==> config.mk <==
export PLATFORM = ihp-sg13g2
export DESIGN_NAME = sys_array_ctrl
export DESIGN_NICKNAME = d
export VERILOG_FILES = /design/src/rtl/sys_array_ctrl.sv
export SDC_FILE = /design/constraint.sdc
export NUM_CORES = 1
export LEC_CHECK = 0
export BUFFER_PORTS_ARGS = -buffer_cell sg13g2_buf_4
export CORE_MARGIN = 20
export CORE_UTILIZATION = 44
export DETAILED_ROUTE_END_ITERATION = 7
export GPL_ROUTABILITY_DRIVEN = 0
export HOLD_SLACK_MARGIN = 0.08
export MAX_ROUTING_LAYER = Metal4
export PLACE_DENSITY = 0.76
export SETUP_SLACK_MARGIN = 0.15
export SLEW_MARGIN = 30
export SYNTH_ARGS = -nofsm -noshare
export SYNTH_HDL_FRONTEND = slang
export SYNTH_SLANG_ARGS = --single-unit
export TNS_END_PERCENT = 20
==> constraint.sdc <==
create_clock -name clk -period 2.3 [get_ports clk]
set_input_delay 0 -clock clk [delete_from_list [all_inputs] [get_ports clk]]
set_output_delay 0 -clock clk [all_outputs]
set_load 0.01 [all_outputs]
==> src/rtl/sys_array_ctrl.sv <==
// Sequencing controller for the weight-stationary sys_array tile: weight load, activation stream, skew/valid strobes.
// Optional weight reuse across jobs is enabled by defining SYS_CTRL_WEIGHT_REUSE_EN.
module sys_array_ctrl #(
    parameter int ROW     = 8,
    parameter int COL     = 8,
    parameter int ADDR_W  = 10,
    parameter int LEN_W   = 10,
    parameter int ARR_LAT = ROW + 1
) (
    input  logic              clk,
    input  logic              rst,
    input  logic              start,
    input  logic [LEN_W-1:0]  num_vec,
    input  logic [ADDR_W-1:0] w_base,
    input  logic [ADDR_W-1:0] a_base,
    input  logic              reuse_w,
    output logic              busy,
    output logic              done,
    output logic              err_len,
    output logic              w_rd_en,
    output logic [ADDR_W-1:0] w_rd_addr,
    output logic              weight_en,
    output logic              a_rd_en,
    output logic [ADDR_W-1:0] a_rd_addr,
    output logic [ROW-1:0]    row_valid,
    output logic [COL-1:0]    col_out_valid
);
    localparam int DRAIN_LEN = ARR_LAT + COL - 1;
    localparam int PH_MAX    = (ROW + 1 > DRAIN_LEN) ? ROW + 1 : DRAIN_LEN;
    localparam int PH_W      = $clog2(PH_MAX + 1);
    localparam int DLY_LEN   = (ROW > DRAIN_LEN) ? ROW : DRAIN_LEN;

    localparam logic [2:0] S_IDLE   = 3'd0;
    localparam logic [2:0] S_LOAD_W = 3'd1;
    localparam logic [2:0] S_STREAM = 3'd2;
    localparam logic [2:0] S_DRAIN  = 3'd3;
    localparam logic [2:0] S_DONE   = 3'd4;

    logic [2:0]         state_q, state_d;
    logic [PH_W-1:0]    ph_q, ph_d;
    logic [LEN_W-1:0]   vec_q, vec_d;
    logic [LEN_W-1:0]   num_vec_q, num_vec_d;
    logic [ADDR_W-1:0]  w_base_q, w_base_d;
    logic [ADDR_W-1:0]  a_base_q, a_base_d;
    logic               busy_q, busy_d;
    logic               done_q, done_d;
    logic               err_len_q, err_len_d;
    logic               w_rd_en_q, w_rd_en_d;
    logic [ADDR_W-1:0]  w_rd_addr_q, w_rd_addr_d;
    logic               weight_en_q, weight_en_d;
    logic               a_rd_en_q, a_rd_en_d;
    logic [ADDR_W-1:0]  a_rd_addr_q, a_rd_addr_d;
    logic [DLY_LEN-1:0] dly_q, dly_d;
    logic               reuse_ok;

`ifdef SYS_CTRL_WEIGHT_REUSE_EN
    logic wv_q, wv_d;
    assign reuse_ok = reuse_w && wv_q;
`else
    logic unused_reuse_w;
    assign unused_reuse_w = reuse_w;
    assign reuse_ok       = 1'b0;
`endif

    always_comb begin
        // NOTE: every always_comb target gets a default first so no path can infer a latch.
        state_d   = state_q;
        ph_d      = ph_q;
        vec_d     = vec_q;
        num_vec_d = num_vec_q;
        w_base_d  = w_base_q;
        a_base_d  = a_base_q;
        err_len_d = 1'b0;
`ifdef SYS_CTRL_WEIGHT_REUSE_EN
        wv_d      = wv_q;
`endif
        case (state_q)
            S_IDLE: begin
                if (start) begin
                    if (num_vec != '0) begin
                        num_vec_d = num_vec;
                        w_base_d  = w_base;
                        a_base_d  = a_base;
                        ph_d      = '0;
                        vec_d     = '0;
                        state_d   = reuse_ok ? S_STREAM : S_LOAD_W;
                    end else begin
                        err_len_d = 1'b1;
`ifdef SYS_CTRL_WEIGHT_REUSE_EN
                        wv_d      = 1'b0;
`endif
                    end
                end
            end
            S_LOAD_W: begin
                // Phase ROW is the flush cycle where the last read shifts into the array.
                if (ph_q == PH_W'(ROW)) begin
                    state_d = S_STREAM;
                    vec_d   = '0;
`ifdef SYS_CTRL_WEIGHT_REUSE_EN
                    wv_d    = 1'b1;
`endif
                end else begin
                    ph_d = ph_q + PH_W'(1);
                end
            end
            S_STREAM: begin
                if (vec_q == num_vec_q - LEN_W'(1)) begin
                    state_d = S_DRAIN;
                    ph_d    = '0;
                end else begin
                    vec_d = vec_q + LEN_W'(1);
                end
            end
            S_DRAIN: begin
                if (ph_q == PH_W'(DRAIN_LEN - 1)) state_d = S_DONE;
                else                              ph_d    = ph_q + PH_W'(1);
            end
            S_DONE:  state_d = S_IDLE;
            default: state_d = S_IDLE;
        endcase

        // Outputs are decoded from the upcoming state so that every port comes straight from a flop.
        busy_d      = (state_d != S_IDLE);
        done_d      = (state_d == S_DONE);
        w_rd_en_d   = (state_d == S_LOAD_W) && (ph_d < PH_W'(ROW));
        w_rd_addr_d = w_rd_en_d ? w_base_d + ADDR_W'(ROW - 1) - ADDR_W'(ph_d) : '0;
        weight_en_d = w_rd_en_q;
        a_rd_en_d   = (state_d == S_STREAM);
        a_rd_addr_d = a_rd_en_d ? a_base_d + ADDR_W'(vec_d) : '0;
        dly_d       = {dly_q[DLY_LEN-2:0], a_rd_en_q};
    end

    // NOTE: sequential state uses non-blocking assignments only, so all flops update together.
    always_ff @(posedge clk or posedge rst) begin
        if (rst) begin
            state_q     <= S_IDLE;
            ph_q        <= '0;
            vec_q       <= '0;
            num_vec_q   <= '0;
            w_base_q    <= '0;
            a_base_q    <= '0;
            busy_q      <= 1'b0;
            done_q      <= 1'b0;
            err_len_q   <= 1'b0;
            w_rd_en_q   <= 1'b0;
            w_rd_addr_q <= '0;
            weight_en_q <= 1'b0;
            a_rd_en_q   <= 1'b0;
            a_rd_addr_q <= '0;
            dly_q       <= '0;
        end else begin
            state_q     <= state_d;
            ph_q        <= ph_d;
            vec_q       <= vec_d;
            num_vec_q   <= num_vec_d;
            w_base_q    <= w_base_d;
            a_base_q    <= a_base_d;
            busy_q      <= busy_d;
            done_q      <= done_d;
            err_len_q   <= err_len_d;
            w_rd_en_q   <= w_rd_en_d;
            w_rd_addr_q <= w_rd_addr_d;
            weight_en_q <= weight_en_d;
            a_rd_en_q   <= a_rd_en_d;
            a_rd_addr_q <= a_rd_addr_d;
            dly_q       <= dly_d;
        end
    end

`ifdef SYS_CTRL_WEIGHT_REUSE_EN
    always_ff @(posedge clk or posedge rst) begin
        if (rst) wv_q <= 1'b0;
        else     wv_q <= wv_d;
    end
`endif

    assign busy          = busy_q;
    assign done          = done_q;
    assign err_len       = err_len_q;
    assign w_rd_en       = w_rd_en_q;
    assign w_rd_addr     = w_rd_addr_q;
    assign weight_en     = weight_en_q;
    assign a_rd_en       = a_rd_en_q;
    assign a_rd_addr     = a_rd_addr_q;
    assign row_valid     = dly_q[ROW-1:0];
    assign col_out_valid = dly_q[ARR_LAT-1 +: COL];
endmodule

==> ihp-sg13g2_excerpts/config.mk <==
# From ihp-sg13g2/config.mk (excerpt)
# The design's config.mk overrides what is set with ?=.
export DONT_USE_CELLS += \
sg13g2_lgcp_1 \
sg13g2_sighold \
sg13g2_slgcp_1 \
sg13g2_dfrbp_2
export IO_PLACER_V ?= Metal2
export IO_PLACER_H ?= Metal3
export MIN_ROUTING_LAYER    ?= Metal2
export MAX_ROUTING_LAYER    ?= Metal5
==> ihp-sg13g2_excerpts/tech.lef <==
# From ihp-sg13g2/lef/sg13g2_tech.lef (excerpt)
LAYER Metal2
  TYPE ROUTING ;
  DIRECTION VERTICAL ;
  PITCH 0.48 ;
  WIDTH 0.20 ;
END Metal2
LAYER Metal3
  TYPE ROUTING ;
  DIRECTION HORIZONTAL ;
  PITCH 0.42 ;
  WIDTH 0.20 ;
END Metal3
LAYER Metal4
  TYPE ROUTING ;
  DIRECTION VERTICAL ;
  PITCH 0.48 ;
  WIDTH 0.20 ;
END Metal4
LAYER Metal5
  TYPE ROUTING ;
  DIRECTION HORIZONTAL ;
  PITCH 0.42 ;
  WIDTH 0.20 ;
END Metal5
# From ihp-sg13g2/lef/sg13g2_stdcell.lef (excerpt)
SITE CoreSite
  CLASS CORE ;
  SIZE 0.48 BY 3.78 ;
END CoreSite
==> ihp-sg13g2_excerpts/setRC.tcl <==
# From ihp-sg13g2/setRC.tcl (excerpt)
# kohm/um and pF/um, for estimates until the routed wires are extracted.
set_layer_rc -layer Metal2 -resistance 2.53519E-03 -capacitance 1.69121E-04
set_layer_rc -layer Metal3 -resistance 1.54329E-03 -capacitance 1.82832E-04
set_layer_rc -layer Metal4 -resistance 6.31424E-04 -capacitance 1.66454E-04
set_layer_rc -layer Metal5 -resistance 6.84051E-04 -capacitance 8.57431E-05
set_wire_rc -signal -resistance 2.07259E-03 -capacitance 1.73072E-04
set_wire_rc -clock -resistance 2.48603E-03 -capacitance 1.44812E-04
==> ihp-sg13g2_excerpts/cells.lib <==
/* Excerpt of the cell library that the flow read, with its values unchanged. Cells: for some kinds
   of gate, the type with the most total area after synthesis (run 1). It also covers part of the
   worst setup path after layout (run 1). Some of that path's arcs have their delay table, with only
   the index points near the path's slews and loads. Of an arc's conditions, only those that set its
   delay on the path are kept. Further tables are examples, with their first few index points only.
   Other cells, attributes and tables are omitted. */
/* ihp-sg13g2/lib/sg13g2_stdcell_typ_1p20V_25C.lib */
library (sg13g2_stdcell_typ_1p20V_25C) {
  delay_model : table_lookup;
  capacitive_load_unit (1,pf);
  leakage_power_unit : "1pW";
  time_unit : "1ns";
  voltage_unit : "1V";
  nom_temperature : 25;
  nom_voltage : 1.2;
  operating_conditions (sg13g2_stdcell_typ_1p20V_25C) {
    process : 1;
    temperature : 25;
    voltage : 1.2;
  }
  lu_table_template (TIMING_DELAY_7x7ds1) {
    variable_1 : input_net_transition;
    variable_2 : total_output_net_capacitance;
  }
  power_lut_template (passive_POWER_7x1ds1) {
    variable_1 : input_transition_time;
  }
  cell (sg13g2_a22oi_1) {
    area : 10.8486;
    pin (Y) {
      direction : "output";
      function : "!((A1*A2)+(B1*B2))";
      max_capacitance : 0.3;
      timing () {
        related_pin : "A2";
        timing_sense : negative_unate;
        timing_type : combinational;
        when : "(A1 * B1)";
        cell_rise (TIMING_DELAY_7x7ds1) {
          index_1 ("0.0186, 0.0966");
          index_2 ("0.001, 0.0234");
          values ( \
            "0.0613914, 0.19217", \
            "0.0914372, 0.225951" \
          );
        }
      }
    }
    pin (A1) {
      direction : "input";
      capacitance : 0.00310361;
      rise_capacitance : 0.00308057;
      fall_capacitance : 0.00312665;
    }
    pin (A2) {
      direction : "input";
      capacitance : 0.00309569;
      rise_capacitance : 0.00314706;
      fall_capacitance : 0.00304433;
    }
    pin (B1) {
      direction : "input";
      capacitance : 0.00303787;
      rise_capacitance : 0.00317505;
      fall_capacitance : 0.0029007;
    }
    pin (B2) {
      direction : "input";
      capacitance : 0.00301539;
      rise_capacitance : 0.00307879;
      fall_capacitance : 0.002952;
    }
  }
  cell (sg13g2_buf_2) {
    area : 9.072;
    pin (X) {
      direction : "output";
      function : "A";
      max_capacitance : 0.6;
      timing () {
        related_pin : "A";
        timing_sense : positive_unate;
        timing_type : combinational;
        cell_fall (TIMING_DELAY_7x7ds1) {
          index_1 ("0.0186, 0.0966");
          index_2 ("0.001, 0.0468");
          values ( \
            "0.0610477, 0.122568", \
            "0.0973287, 0.160149" \
          );
        }
      }
    }
    pin (A) {
      direction : "input";
      capacitance : 0.00261926;
      rise_capacitance : 0.002663;
      fall_capacitance : 0.00257552;
    }
  }
  cell (sg13g2_dfrbpq_1) {
    area : 48.9888;
    cell_leakage_power : 510.516;
    pin (Q) {
      direction : "output";
      function : "IQ";
      max_capacitance : 0.3;
    }
    pin (CLK) {
      direction : "input";
      capacitance : 0.00276968;
      rise_capacitance : 0.00296935;
      fall_capacitance : 0.00253673;
      internal_power () {
        rise_power (passive_POWER_7x1ds1) {
          index_1 ("0.0186, 0.0966, 0.174");
          values ( \
            "0.0110468, 0.0106605, 0.0106869" \
          );
        }
      }
    }
    pin (D) {
      direction : "input";
      capacitance : 0.00141962;
      rise_capacitance : 0.00140953;
      fall_capacitance : 0.00142972;
    }
    pin (RESET_B) {
      direction : "input";
      capacitance : 0.00508666;
      rise_capacitance : 0.00509659;
      fall_capacitance : 0.00507838;
    }
    ff (IQ,IQN) {
      clear : "RESET_B'";
      clocked_on : "CLK";
      next_state : "D";
    }
  }
  cell (sg13g2_dfrbpq_2) {
    area : 50.8032;
    pin (Q) {
      direction : "output";
      function : "IQ";
      max_capacitance : 0.6;
      timing () {
        related_pin : "CLK";
        timing_sense : non_unate;
        timing_type : rising_edge;
        cell_fall (TIMING_DELAY_7x7ds1) {
          index_1 ("0.0186, 0.0966");
          index_2 ("0.001, 0.0468");
          values ( \
            "0.166796, 0.229169", \
            "0.204373, 0.266674" \
          );
        }
      }
    }
    pin (CLK) {
      direction : "input";
      capacitance : 0.00277906;
      rise_capacitance : 0.00297907;
      fall_capacitance : 0.00254571;
    }
    pin (D) {
      direction : "input";
      capacitance : 0.00142328;
      rise_capacitance : 0.00141333;
      fall_capacitance : 0.00143324;
    }
    pin (RESET_B) {
      direction : "input";
      capacitance : 0.00513072;
      rise_capacitance : 0.00514108;
      fall_capacitance : 0.00512209;
    }
    ff (IQ,IQN) {
      clear : "RESET_B'";
      clocked_on : "CLK";
      next_state : "D";
    }
  }
  cell (sg13g2_mux2_1) {
    area : 18.144;
    cell_leakage_power : 246.339;
    pin (X) {
      direction : "output";
      function : "(!S*A0)+(S*A1)";
      max_capacitance : 0.3;
    }
    pin (A0) {
      direction : "input";
      capacitance : 0.00278055;
      rise_capacitance : 0.00282301;
      fall_capacitance : 0.00273808;
    }
    pin (A1) {
      direction : "input";
      capacitance : 0.00288461;
      rise_capacitance : 0.0029269;
      fall_capacitance : 0.00284232;
    }
    pin (S) {
      direction : "input";
      capacitance : 0.00505031;
      rise_capacitance : 0.00509659;
      fall_capacitance : 0.00500403;
    }
  }
  cell (sg13g2_nor2_1) {
    area : 7.2576;
    cell_leakage_power : 82.9235;
    pin (Y) {
      direction : "output";
      function : "!(A+B)";
      max_capacitance : 0.3;
    }
    pin (A) {
      direction : "input";
      capacitance : 0.00304068;
      rise_capacitance : 0.00301218;
      fall_capacitance : 0.00306918;
    }
    pin (B) {
      direction : "input";
      capacitance : 0.00291906;
      rise_capacitance : 0.00299277;
      fall_capacitance : 0.00284534;
    }
  }
  cell (sg13g2_nor4_2) {
    area : 21.7728;
    pin (Y) {
      direction : "output";
      function : "!(A+B+C+D)";
      max_capacitance : 0.6;
      timing () {
        related_pin : "C";
        timing_sense : negative_unate;
        timing_type : combinational;
        cell_rise (TIMING_DELAY_7x7ds1) {
          index_1 ("0.0186, 0.0966, 0.174");
          index_2 ("0.001, 0.0468");
          values ( \
            "0.0914896, 0.366506", \
            "0.115165, 0.392629", \
            "0.13108, 0.416917" \
          );
        }
      }
    }
    pin (A) {
      direction : "input";
      capacitance : 0.00575888;
      rise_capacitance : 0.00569235;
      fall_capacitance : 0.0058254;
    }
    pin (B) {
      direction : "input";
      capacitance : 0.00571716;
      rise_capacitance : 0.00569981;
      fall_capacitance : 0.0057345;
    }
    pin (C) {
      direction : "input";
      capacitance : 0.00567206;
      rise_capacitance : 0.00570015;
      fall_capacitance : 0.00564397;
    }
    pin (D) {
      direction : "input";
      capacitance : 0.00553397;
      rise_capacitance : 0.00571868;
      fall_capacitance : 0.00534926;
    }
  }
  cell (sg13g2_or3_1) {
    area : 12.7008;
    pin (X) {
      direction : "output";
      function : "(A+B+C)";
      max_capacitance : 0.3;
      timing () {
        related_pin : "C";
        timing_sense : positive_unate;
        timing_type : combinational;
        cell_fall (TIMING_DELAY_7x7ds1) {
          index_1 ("0.0186, 0.0966");
          index_2 ("0.001, 0.0234, 0.039");
          values ( \
            "0.11264, 0.18736, 0.225768", \
            "0.141305, 0.216676, 0.254781" \
          );
        }
      }
    }
    pin (A) {
      direction : "input";
      capacitance : 0.00259423;
      rise_capacitance : 0.00260481;
      fall_capacitance : 0.00258366;
    }
    pin (B) {
      direction : "input";
      capacitance : 0.00252763;
      rise_capacitance : 0.00256438;
      fall_capacitance : 0.00249088;
    }
    pin (C) {
      direction : "input";
      capacitance : 0.00240308;
      rise_capacitance : 0.00249939;
      fall_capacitance : 0.00230678;
    }
  }
  cell (sg13g2_xnor2_1) {
    area : 14.5152;
    pin (Y) {
      direction : "output";
      function : "!(A^B)";
      max_capacitance : 0.3;
      timing () {
        related_pin : "A";
        timing_sense : non_unate;
        timing_type : combinational;
        cell_fall (TIMING_DELAY_7x7ds1) {
          index_1 ("0.0186, 0.0966");
          index_2 ("0.001, 0.0234");
          values ( \
            "0.0484446, 0.143705", \
            "0.0771565, 0.180533" \
          );
        }
      }
    }
    pin (A) {
      direction : "input";
      capacitance : 0.00562179;
      rise_capacitance : 0.00565498;
      fall_capacitance : 0.0055886;
    }
    pin (B) {
      direction : "input";
      capacitance : 0.00508831;
      rise_capacitance : 0.00510961;
      fall_capacitance : 0.00506701;
    }
  }
}
# Use of the excerpt's cells after synthesis (run 1)
# synth_cell_usage
cell,n,total_area_um2
dfrbpq_1,89,4360.0
mux2_1,31,562.5
nor2_1,49,355.6
xnor2_1,20,290.3
a22oi_1,13,141.0
nor4_2,3,65.3
or3_1,2,25.4
buf_2,2,18.1
other types (27),267,2552.9
total,476,8371.2

# Slew, load and delay along the final worst setup path (run 1)
# With extracted wires. A load is pins plus wire; the timer also models wire resistance, so a delay can differ from the table's value at that load.
# layout_launch
kind,register to register
launch_clock_arrival_ns,0.3294
# layout_path_arcs
cell,arc,edge_in_out,wire_delay_in_ns,input_slew_ns,fanout,load_pF,cell_delay_ns
dfrbpq_2,CLK -> Q,rise -> fall,0.0000,0.0356,2,0.0113,0.1890
nor4_2,A -> Y,fall -> rise,0.0001,0.0308,4,0.0143,0.1948
buf_1,A -> X,rise -> rise,0.0001,0.1741,1,0.0090,0.1278
mux2_1,S -> X,rise -> fall,0.0001,0.0497,1,0.0081,0.1727
nor4_2,C -> Y,fall -> rise,0.0001,0.0485,1,0.0066,0.1342
nor3_2,C -> Y,rise -> fall,0.0000,0.1200,2,0.0096,0.0627
or3_1,C -> X,fall -> fall,0.0001,0.0408,3,0.0111,0.1545
buf_4,A -> X,fall -> fall,0.0001,0.0578,3,0.0165,0.0921
a21oi_2,A2 -> Y,fall -> rise,0.0002,0.0282,3,0.0132,0.0903
o21ai_1,A2 -> Y,rise -> fall,0.0002,0.0828,3,0.0116,0.1077
buf_1,A -> X,fall -> fall,0.0001,0.0936,1,0.0051,0.0946
buf_1,A -> X,fall -> fall,0.0001,0.0277,1,0.0049,0.0662
buf_1,A -> X,fall -> fall,0.0000,0.0251,1,0.0056,0.0667
buf_1,A -> X,fall -> fall,0.0001,0.0268,1,0.0030,0.0610
buf_1,A -> X,fall -> fall,0.0000,0.0199,1,0.0043,0.0612
buf_1,A -> X,fall -> fall,0.0000,0.0231,1,0.0064,0.0679
buf_1,A -> X,fall -> fall,0.0001,0.0292,1,0.0044,0.0656
buf_2,A -> X,fall -> fall,0.0000,0.0239,1,0.0120,0.0781
buf_2,A -> X,fall -> fall,0.0004,0.0306,1,0.0083,0.0764
a22oi_1,A2 -> Y,fall -> rise,0.0001,0.0259,3,0.0208,0.1798
nand2_2,A -> Y,rise -> fall,0.0002,0.2051,1,0.0091,0.0909
a21oi_2,A1 -> Y,fall -> rise,0.0001,0.0668,1,0.0097,0.0844
xnor2_1,A -> Y,rise -> fall,0.0002,0.0690,1,0.0102,0.1082
nor2_2,B -> Y,fall -> rise,0.0001,0.0793,1,0.0084,0.0729
# layout_capture
arrival_time_ns,2.8318
t_required_ns,2.5022
setup_slack_ns,-0.3296

==> results of run 1 <==
where the power goes:
group	switching (mW)	total (mW)	internal, mW
clock network	0.383	0.916	0.533
registers	0.157	2.94	2.78
logic	1.28	2.54	1.25
stage by stage:
stage / instances / worst slack (ps) / area (sq um) / hold slack (ps)
CTS: 699 / -173.1 / 11070 / 89.40
detailed placement: 615 / -289.1 / 9888 / 187.0
floorplan: 476 / -9.740 / 8388 / 95.57
global placement: 615 / -119.8 / 9888 / 188.4
finish: 711 / -329.6 / 11210 / 115.3
global route: 711 / -490.6 / 11210 / 94.41
cells in the mapped netlist:
cell | instances | area share [%]
buf_1 | 22 | 1.9
a22oi_1 | 13 | 1.7
nor2_1 | 49 | 4.2
nor2_2 | 1 | 0.13
xor2_1 | 13 | 2.3
nor4_1 | 7 | 0.91
nor2b_1 | 13 | 1.4
nor3_1 | 11 | 1.2
buf_4 | 2 | 0.35
or3_1 | 2 | 0.30
a221oi_1 | 5 | 0.87
or4_1 | 3 | 0.52
xnor2_1 | 20 | 3.5
nand2b_2 | 1 | 0.17
and4_1 | 4 | 0.69
nor3_2 | 3 | 0.59
nor4_2 | 3 | 0.78
buf_8 | 3 | 0.85
or2_1 | 7 | 0.76
o21ai_1 | 29 | 3.1
nand2b_1 | 12 | 1.3
a21o_2 | 1 | 0.17
a21oi_1 | 23 | 2.5
and3_1 | 4 | 0.61
a21oi_2 | 5 | 0.87
buf_2 | 2 | 0.22
a21o_1 | 5 | 0.76
dfrbpq_1 | 89 | 52
and2_1 | 14 | 1.5
nand3b_1 | 4 | 0.61
nand2_1 | 28 | 2.4
nand3_1 | 10 | 1.1
nand4_1 | 8 | 1.0
mux2_1 | 31 | 6.7
inv_1 | 29 | 1.9
flip-flops by register name (all words and copies together) (netlist names):
register and cells:
done 1, w_rd_addr 10, busy 1, w_base_q 10, a_base_q 10, dly_q 16
err_len 1, num_vec_q 10, weight_en 1, a_rd_addr 10, ph_q 5, w_rd_en 1
a_rd_en 1, state_q 2, vec_q 10
final cells by class:
class	count	area (sq um)	area share (%)
repair buffers	240	2624	23.39
clock buffers	17	391.9	3.495
multi-input cells	329	3638	32.44
clock inverters	7	38.10	0.3398
inverters	29	157.9	1.408
flip-flops and latches	89	4365	38.93
worst max-delay path by stage:
stage                         to          from  depth (start not counted)  slack, ps
global placement    a_rd_addr[9]  num_vec_q[1]                         15       -120
finish              a_rd_addr[3]  num_vec_q[2]                         23       -330
global route        a_rd_addr[3]  num_vec_q[2]                         23       -490
detailed placement  a_rd_addr[9]  num_vec_q[1]                         15       -290
floorplan           a_rd_addr[8]  num_vec_q[1]                         17        -10
CTS                 a_rd_addr[9]  num_vec_q[2]                         17       -170
kinds of logic (layout without fill, tap and decap cells):
logic type      after synthesis  in the layout  share of synthesized area (%)
flops                        89             89                          52.08
compound gates               81             81                          9.986
mux                          31             31                          6.719
buf+inv                      58            293                          5.202
simple gates                184            184                          20.29
xor+xnor                     33             33                          5.722
per-layer routing:
metal	up-vias	wire, um	part of all wire [%]	GRT usage [%]
Metal1	2157	-	-	-
Metal2	1805	9453	57	19.48
Metal3	162	6395	38	9.896
Metal4	0	825	4.9	0.1584
Metal5	-	0	0	-
worst max-delay path, delay by kind of cell, from the launching register on:
family	cells	cell delay, ps
xor+xnor	1	110
simple gates	6	690
mux	1	170
compound gates	4	460
flops	1	190
buf+inv	11	870
repair_timing:
item,CTS,global route
setup endpoints to repair,13,22
hold buffers,31,0
setup buffers,29,12
pin swaps,28,30
hold endpoints to repair,40,0
gates resized for setup,11,23
==> summary.md, run 1 <==
| Metric | Value |
|---|---|
| Min-delay src | a_base[6] |
| Worst setup path category | flop to flop |
| Commonest non-fill, non-tap cell in the layout | buf_1 |
| Hold-critical path depth | 4 |
| CTS tree | built |
| Critical path cell sequence | nor4_2, buf_1, mux2_1, nor4_2, nor3_2, or3_1, buf_4, a21oi_2, o21ai_1, buf_1, buf_1, buf_1, buf_1, buf_1, buf_1, buf_1, buf_2, buf_2, a22oi_1, nand2_2, a21oi_2, xnor2_1, nor2_2 |
| Worst slew pin tran | 265.7 ps |
| Most frequent cells in the layout | buf_1 (109), dfrbpq_1 (86), buf_4 (78) |
| Hold Fails Final Rpt | 0 |
| PortBufs | 74 |
| Antenna violations before repair | 0 |
| CTS clk-pin slew, worst paths | 40 ps |
| Wire per inst | 23.45 um |
| Clk root buf | buf_4 |
| H-tree levels | 4 |
| Slew margin rel. | 89.40% |
| Top-level port count | 76 |
| Worst-case hold path end point | a_base_q[6] |
| Die Height | 177.9 um |
| Yosys cell types | 35 |
| Min-delay worst type | primary input to flop |
| Initial Utilization | 45.93% |
| Reg2reg end | a_rd_addr[3] |
| Leakage | 526.3 nW |
| Power density over the cells | 570.1 nW/um^2 |
| Final Power | 6.393 mW |
| Die area | 31,660 sq um |
| Pin count of the biggest net entering global routing | 17 |
| Fin crit period | 2630 ps |
| Maximum VDD drop | 8.322 mV |
| R2R Path Start | num_vec_q[2] |
| CTS max path bufs | 2 |
| Max-fanout violation count | 1 |
| Fin. max-slew vios | 0 |
| Chip Width | 177.9 um |
| DR vias/cell | 5.800 |
| Fillers | 900 |
| Clock latency on the worst-skew pair | 330 ps |
| Routed wire length | 16,670 um |
| Endpoints failing setup | 15 |
| Failing checks | max-fanout violations, negative setup slack |
| Core Util, Final | 61.53% |
| HPWL Detailed | 12,400 um |
| Core Rows | 35 |
| DRT antenna net count | 0 |
| R2R Setup Slk | -330 ps |
| Total negative slack | -3151 ps |
| Critical Path Sink Type | flop |
| Area grow syn2layout | 33.96% |
| Cells after Synth | 476 |
| Crit path top cell by count | buf_1 |
| Slowest CP cell | dfrbpq_2 |
| DRC | 0 |
| First-pass GRT wire length | 26,010 um |
| PnR worst setup slack | -329.6 ps |
| Overall Global Routing Usage | 9.850% |
| # diodes | 0 |
| Worst-case reg-to-reg path depth | 23 |
| Clock skew | 4.417 ps |
| Share of layout cells above drive strength 1 | 20.82% |
| Max cap viols | 0 |
| Critical Path AT | 2830 ps |
| First-pass DRT Iterations | 4 |
| Startpoint types | flop |
| Synth Cell Area | 8372 sq um |
| Mapped Nets | 510 |
| Final net count | 740 |
| Total grt overflow | 0 |
| Vias in the first global route | 4,098 |
| Critical path required time | 2500 ps |
| Clk sinks | 89 |
| Vias | 4,124 |
| Fmax | 380.3 MHz |
| Well Taps | 0 |
| Register area share after synthesis | 52.08% |
| RSZ-0062 raised after global routing | true |
| TritonCTS buffer count | 17 |
| Final worst-path cycle share | 114.3% |
| Core area | 18,230 sq um |
| Largest stage delay, worst path | 190 ps |
| Outcome | finished with violations |
| FF+latch count, synth | 89 |
| YS warnings | 1 |
| CP Max Fanout | 4 |
| Syn Area/Cell | 17.59 sq um |
| DRT iter0 DRCs | 221 |
Power figures use the tool's default switching activity.
==> inputs of run 2 (changes only) <==
Settings changed: CORE_MARGIN 20 to 30.
==> run 2 against run 1 <==
The flow still finishes with violations (max-fanout violations, negative setup slack). Clock power grew 2%. Routed wire length is 2.8% higher. Critical path depth is 5 lower. Sequential power hardly changed. Cell area is 1.2% lower. Maximum frequency is 3.0% higher. Global-route usage shrank 1.6 points. Worst hold slack better by 93 ps.
==> summary.md, run 2 (same netlist as run 1, synthesis figures left out) <==
| Metric | Value |
|---|---|
| Outcome | finished with violations (unchanged) |
| Failing checks | max-fanout violations, negative setup slack (unchanged) |
| PnR worst setup slack | -253.5 ps (was -329.6 ps) |
| CP Max Fanout | 8 (was 4) |
| DRT antenna net count | 0 (unchanged) |
| Leakage | 555.9 nW (was 526.3 nW) |
| Power density over the cells | 568.5 nW/um^2 (was 570.1 nW/um^2) |
| Core Rows | 36 (was 35) |
| Worst setup path category | flop to flop (unchanged) |
| Clk sinks | 89 (unchanged) |
| Initial Utilization | 44.81% (was 45.93%) |
| Routed wire length | 17,150 um (was 16,670 um) |
| Final net count | 726 (was 740) |
| Die area | 39,180 sq um (was 31,660 sq um) |
| Max-fanout violation count | 1 (unchanged) |
| Max cap viols | 0 (unchanged) |
| Die Height | 197.9 um (was 177.9 um) |
| PortBufs | 74 (unchanged) |
| TritonCTS buffer count | 17 (unchanged) |
| Clk pwr share | 14.8% (was 14.3%) |
| Commonest non-fill, non-tap cell in the layout | buf_1 (unchanged) |
| Fmax | 391.6 MHz (was 380.3 MHz) |
| First-pass GRT wire length | 27,120 um (was 26,010 um) |
| Min-delay worst type | flop to flop (was primary input to flop) |
| Most frequent cells in the layout | buf_1 (108), dfrbpq_1 (88), buf_4 (78) (was buf_1 (109), dfrbpq_1 (86), buf_4 (78)) |
| Endpoints failing setup | 12 (was 15) |
| Sw Share | 28.42% (was 28.52%) |
| Clock latency on the worst-skew pair | 340 ps (was 330 ps) |
| Share of layout cells above drive strength 1 | 18.22% (was 20.82%) |
| Area grow syn2layout | 32.34% (was 33.96%) |
| Worst slew pin tran | 248.6 ps (was 265.7 ps) |
| HPWL Detailed | 13,290 um (was 12,400 um) |
| Slew margin rel. | 90.08% (was 89.40%) |
| Total grt overflow | 0 (unchanged) |
| H-tree levels | 4 (unchanged) |
| Pin count of the biggest net entering global routing | 17 (unchanged) |
| CTS max path bufs | 2 (unchanged) |
| First-pass DRT Iterations | 4 (unchanged) |
| Well Taps | 0 (unchanged) |
| Core area | 18,680 sq um (was 18,230 sq um) |
| Final instance area | 11,080 sq um (was 11,210 sq um) |
| Reg power frac | 46.7% (was 46.0%) |
| Largest Register | dly_q (unchanged) |
| Startpoint types | flop (unchanged) |
| Final worst-path cycle share | 111.0% (was 114.3%) |
| Chip Width | 197.9 um (was 177.9 um) |
| CTS tree | built (unchanged) |
| Number of flip-flops in the largest register | 16 (unchanged) |
| Fin. max-slew vios | 0 (unchanged) |
| Internal power | 4.507 mW (was 4.569 mW) |
| Critical path required time | 2520 ps (was 2500 ps) |
| Critical Path AT | 2770 ps (was 2830 ps) |
| Antenna violations before repair | 0 (unchanged) |
| Gate power share | 38.5% (was 39.7%) |
| Critical Path Sink Type | flop (unchanged) |
| Core Util, Final | 59.30% (was 61.53%) |
| Top-level port count | 76 (unchanged) |
| DRC | 0 (unchanged) |
| # diodes | 0 (unchanged) |
| Vias in the first global route | 4,128 (was 4,098) |
| CTS clk-pin slew, worst paths | 40 ps (about the same) |
| DRT iter0 DRCs | 183 (was 221) |
| Hold Fails Final Rpt | 0 (unchanged) |
| RSZ-0062 raised after global routing | true (unchanged) |
| Wire per inst | 24.60 um (was 23.45 um) |
| Clk root buf | buf_4 (unchanged) |
| Vias | 4,062 (was 4,124) |
| Maximum VDD drop | 6.334 mV (was 8.322 mV) |
| P_sw | 1.790 mW (was 1.823 mW) |
| Overall Global Routing Usage | 8.296% (was 9.850%) |
| Clock skew | 4.532 ps (was 4.417 ps) |
| Cell Area, Placed | 9947 sq um (was 9888 sq um) |
| DR vias/cell | 5.828 (was 5.800) |
| Fin crit period | 2553 ps (was 2630 ps) |
==> run 2: cell count changes in the layout (fill, tap and decap cells not counted), sizes merged <==
| cell | before | now |
|---|---|---|
| buf | 226 | 211 |
| dlygate4sd3 | 31 | 32 |
==> run 2: power by group through the flow <==
stage	Combinational, mW	Clock [mW]	Sequential (mW)
floorplan	1.64	0	2.94
global placement	2.18	0	2.94
detailed placement	2.25	0	2.96
CTS	2.38	0.959	2.93
global route	2.68	1.02	2.97
finish	2.42	0.935	2.94
==> run 2: worst paths after layout <==
kind | start | endpoint | slack, ps | cells after the start
setup / recovery | num_vec_q[1] | a_rd_addr[8] | -250 | 18
hold / removal | dly_q[2] | dly_q[3] | 210 | 0
setup reg to reg | num_vec_q[1] | a_rd_addr[8] | -250 | 18
hold reg to reg | dly_q[2] | dly_q[3] | 210 | 0
max in group asynchronous | rst | num_vec_q[8] | 1270 | 6
min in group asynchronous | rst | dly_q[0] | 300 | 3
==> run 2: area by class of cell <==
class,count,area (sq um)
inverter,29,157.9
multi-input combinational,329,3623
fill,958,7602
timing repair buffer,226,2506
clock inverter,7,38.10
sequential,89,4362
clock buffer,17,391.9
==> run 2: critical path, stage by stage, from the launching register on <==
cell      delay, ps
dfrbpq_2        190
nor4_2          150
buf_2           130
buf_1            80
nor2b_1         110
nor4_2           60
nor3_2           90
or3_2           180
buf_4           120
a21oi_2          70
o21ai_1         160
a221oi_1        120
or4_1           230
a22oi_1         180
buf_1           120
a22oi_1          90
nor4_2          170
xnor2_1         130
nor2_1           60
==> run 2: layer usage <==
layer | track usage (%) | up-vias | wire length [um]
Metal5 | - | - | 0
Metal4 | 0.09034 | 0 | 556
Metal3 | 8.789 | 131 | 6977
Metal2 | 15.87 | 1795 | 9614
Metal1 | - | 2136 | -
==> run 2: timing repair <==
item,CTS,global route
resized for setup,5,6
hold endpoints to repair,42,0
gates cloned,0,0
pin swaps,11,13
hold buffers,32,0
setup endpoints to repair,14,21
setup buffers,16,3
==> run 2: through the flow <==
step / cells / TNS (ps) / power (mW) / hold WS, ps / setup slack, ps
floorplan: 476 / -9.740 / 4.581 / 95.57 / -9.740
global placement: 622 / -424.9 / 5.124 / 184.6 / -88.66
detailed placement: 622 / -1844 / 5.206 / 167.0 / -279.3
CTS: 694 / -1159 / 6.273 / 202.1 / -181.6
global route: 697 / -4194 / 6.670 / 212.2 / -419.2
finish: 697 / -1736 / 6.298 / 208.7 / -253.5
==> inputs of run 3 (changes only) <==
Settings changed: REMOVE_ABC_BUFFERS set to 1.
==> run 3 against run 2 <==
The run still ends with max-fanout violations, negative setup slack unresolved. Critical path depth is the same. Maximum frequency shrank 2.1%. Total power grew 1.3%. Count of clock-buffer cells in the layout is the same. Via count grew 1.7%. Clock skew shrank 1.8 ps. Global-route usage grew 0.19 points. Die area is the same. Non-clock buffer count grew 6. Setup slack lost 56 ps. Critical endpoint is now w_rd_addr[8]. Largest power group unchanged.
==> summary.md, run 3 (same netlist as run 1, synthesis figures left out) <==
| Metric | Value |
|---|---|
| Wire per inst | 25.02 um (was 24.60 um) |
| First-pass DRT Iterations | 4 (unchanged) |
| Die area | 39,180 sq um (unchanged) |
| Hold-critical path depth | 4 (was 0) |
| Max cap viols | 0 (unchanged) |
| HPWL Detailed | 13,280 um (was 13,290 um) |
| CP Max Fanout | 7 (was 8) |
| Startpoint types | flop (unchanged) |
| Core Rows | 36 (unchanged) |
| Initial Utilization | 44.81% (unchanged) |
| Top-level port count | 76 (unchanged) |
| DRT antenna net count | 0 (unchanged) |
| Clock latency on the worst-skew pair | 340 ps (about the same) |
| Critical Path Sink Type | flop (unchanged) |
| Most frequent cells in the layout | buf_1 (112), dfrbpq_1 (88), buf_4 (76) (was buf_1 (108), dfrbpq_1 (88), buf_4 (78)) |
| Routed length on Metal2 | 9705 um (was 9614 um) |
| Critical path required time | 2520 ps (about the same) |
| Clk root buf | buf_4 (unchanged) |
| Post-route non-filler standard cell count | 703 (was 697) |
| Hold Slack | 137.8 ps (was 208.7 ps) |
| CTS tree | built (unchanged) |
| Vias | 4,132 (was 4,062) |
| Clock skew | 2.772 ps (was 4.532 ps) |
| Power density over the cells | 573.2 nW/um^2 (was 568.5 nW/um^2) |
| TritonCTS buffer count | 17 (unchanged) |
| Final worst-path cycle share | 113.4% (was 111.0%) |
| Leakage | 555.9 nW (about the same) |
| DRT iter0 DRCs | 201 (was 183) |
| Area grow syn2layout | 32.92% (was 32.34%) |
| Number of flip-flops in the largest register | 16 (unchanged) |
| Antenna violations before repair | 0 (unchanged) |
| Metal4 wire len | 697 um (was 556 um) |
| Fin crit period | 2609 ps (was 2553 ps) |
| Well Taps | 0 (unchanged) |
| Outcome | finished with violations (unchanged) |
| Critical Path AT | 2830 ps (was 2770 ps) |
| Final net count | 732 (was 726) |
| PnR worst setup slack | -309.1 ps (was -253.5 ps) |
| Clk sinks | 89 (unchanged) |
| Fin. max-slew vios | 0 (unchanged) |
| Maximum VDD drop | 8.278 mV (was 6.334 mV) |
| Worst slew pin tran | 298.1 ps (was 248.6 ps) |
| Commonest non-fill, non-tap cell in the layout | buf_1 (unchanged) |
| Failing checks | max-fanout violations, negative setup slack (unchanged) |
| Worst-case reg-to-reg path depth | 18 (unchanged) |
| Endpoints failing setup | 12 (unchanged) |
| Worst setup path category | flop to flop (unchanged) |
| Hold Fails Final Rpt | 0 (unchanged) |
| # diodes | 0 (unchanged) |
| DRC | 0 (unchanged) |
| Core area | 18,680 sq um (unchanged) |
| Pin count of the biggest net entering global routing | 17 (unchanged) |
| Chip Width | 197.9 um (unchanged) |
| Largest Register | dly_q (unchanged) |
| Placed Cells | 618 (was 622) |
| CTS max path bufs | 2 (unchanged) |
| Fmax | 383.3 MHz (was 391.6 MHz) |
| Die Height | 197.9 um (unchanged) |
| Vias in the first global route | 4,129 (was 4,128) |
| H-tree levels | 4 (unchanged) |
| Max-fanout violation count | 1 (unchanged) |
| Total grt overflow | 0 (unchanged) |
| RSZ-0062 raised after global routing | true (unchanged) |
| Overall Global Routing Usage | 8.481% (was 8.296%) |
| Share of layout cells above drive strength 1 | 18.63% (was 18.22%) |
| DR vias/cell | 5.878 (was 5.828) |
| First-pass GRT wire length | 27,520 um (was 27,120 um) |
| Slew margin rel. | 88.11% (was 90.08%) |
| Routed wire length | 17,590 um (was 17,150 um) |
| Final Power | 6.379 mW (was 6.298 mW) |
| PortBufs | 74 (unchanged) |
| Min-delay worst type | primary input to flop (was flop to flop) |
| CTS clk-pin slew, worst paths | 40 ps (about the same) |
| Metal3 wire length | 7186 um (was 6977 um) |
-- run 3: path summary, 6_finish.rpt --
kind | from | end | slack (ps)
setup reg to reg | num_vec_q[1] | w_rd_addr[8] | -310
hold / removal | a_base[6] | a_base_q[6] | 140
setup / recovery | num_vec_q[1] | w_rd_addr[8] | -310
hold reg to reg | dly_q[4] | dly_q[5] | 210
max in group asynchronous | rst | vec_q[7] | 1190
min in group asynchronous | rst | dly_q[7] | 310
-- run 3: critical path, stage by stage, from the launching register on --
cell and delay, ps:
dfrbpq_2 190, nor4_2 220, buf_1 140, mux2_1 170, nor4_2 110, nor3_2 80
or3_1 200, buf_8 100, buf_1 70, a21oi_2 120, o21ai_1 100, o21ai_1 200
a21o_1 170, a21o_2 120, o21ai_1 130, buf_2 120, a22oi_1 100, xnor2_1 120
nor2_1 40
-- run 3: cell type report --
type | instances | area [sq um]
clock inverter | 7 | 38.10
fill | 967 | 7553
timing repair buffer | 232 | 2549
multi-input combinational | 329 | 3629
sequential | 89 | 4362
inverter | 29 | 157.9
clock buffer | 17 | 391.9
-- run 3: repair_timing --
action / CTS / global route
resized for setup: 3 / 17
hold buffers: 31 / 0
endpoints found under the setup margin: 13 / 20
setup buffers: 18 / 12
pin swaps: 19 / 35
hold endpoints to repair: 41 / 0
-- run 3: where the power goes --
| part | total [mW] | switching [mW] | internal (mW) |
|---|---|---|---|
| Clock | 0.925 | 0.391 | 0.534 |
| Sequential | 2.93 | 0.150 | 2.78 |
| Combinational | 2.52 | 1.29 | 1.24 |
| Total | 6.38 | 1.83 | 4.55 |
-- run 3: routing by layer --
| metal | vias to the layer above | global-route usage, % | part of all wire, % |
|---|---|---|---|
| Metal5 | - | - | 0 |
| Metal4 | 0 | 0.1468 | 4.0 |
| Metal3 | 130 | 8.921 | 41 |
| Metal2 | 1853 | 16.25 | 55 |
| Metal1 | 2149 | - | - |
-- run 3: stage by stage --
step	utilization (%)	setup WS (ps)	area (sq um)	setup TNS, ps
2_1_floorplan	-	-459.9	8094	-2641
3_3_place_gp	52.96	-106.1	9894	-579.0
3_5_place_dp	52.96	-226.3	9894	-1631
4_1_cts	58.75	-191.9	10980	-1626
5_1_grt	59.57	-418.4	11130	-4494
6_report	59.57	-309.1	11130	-2861
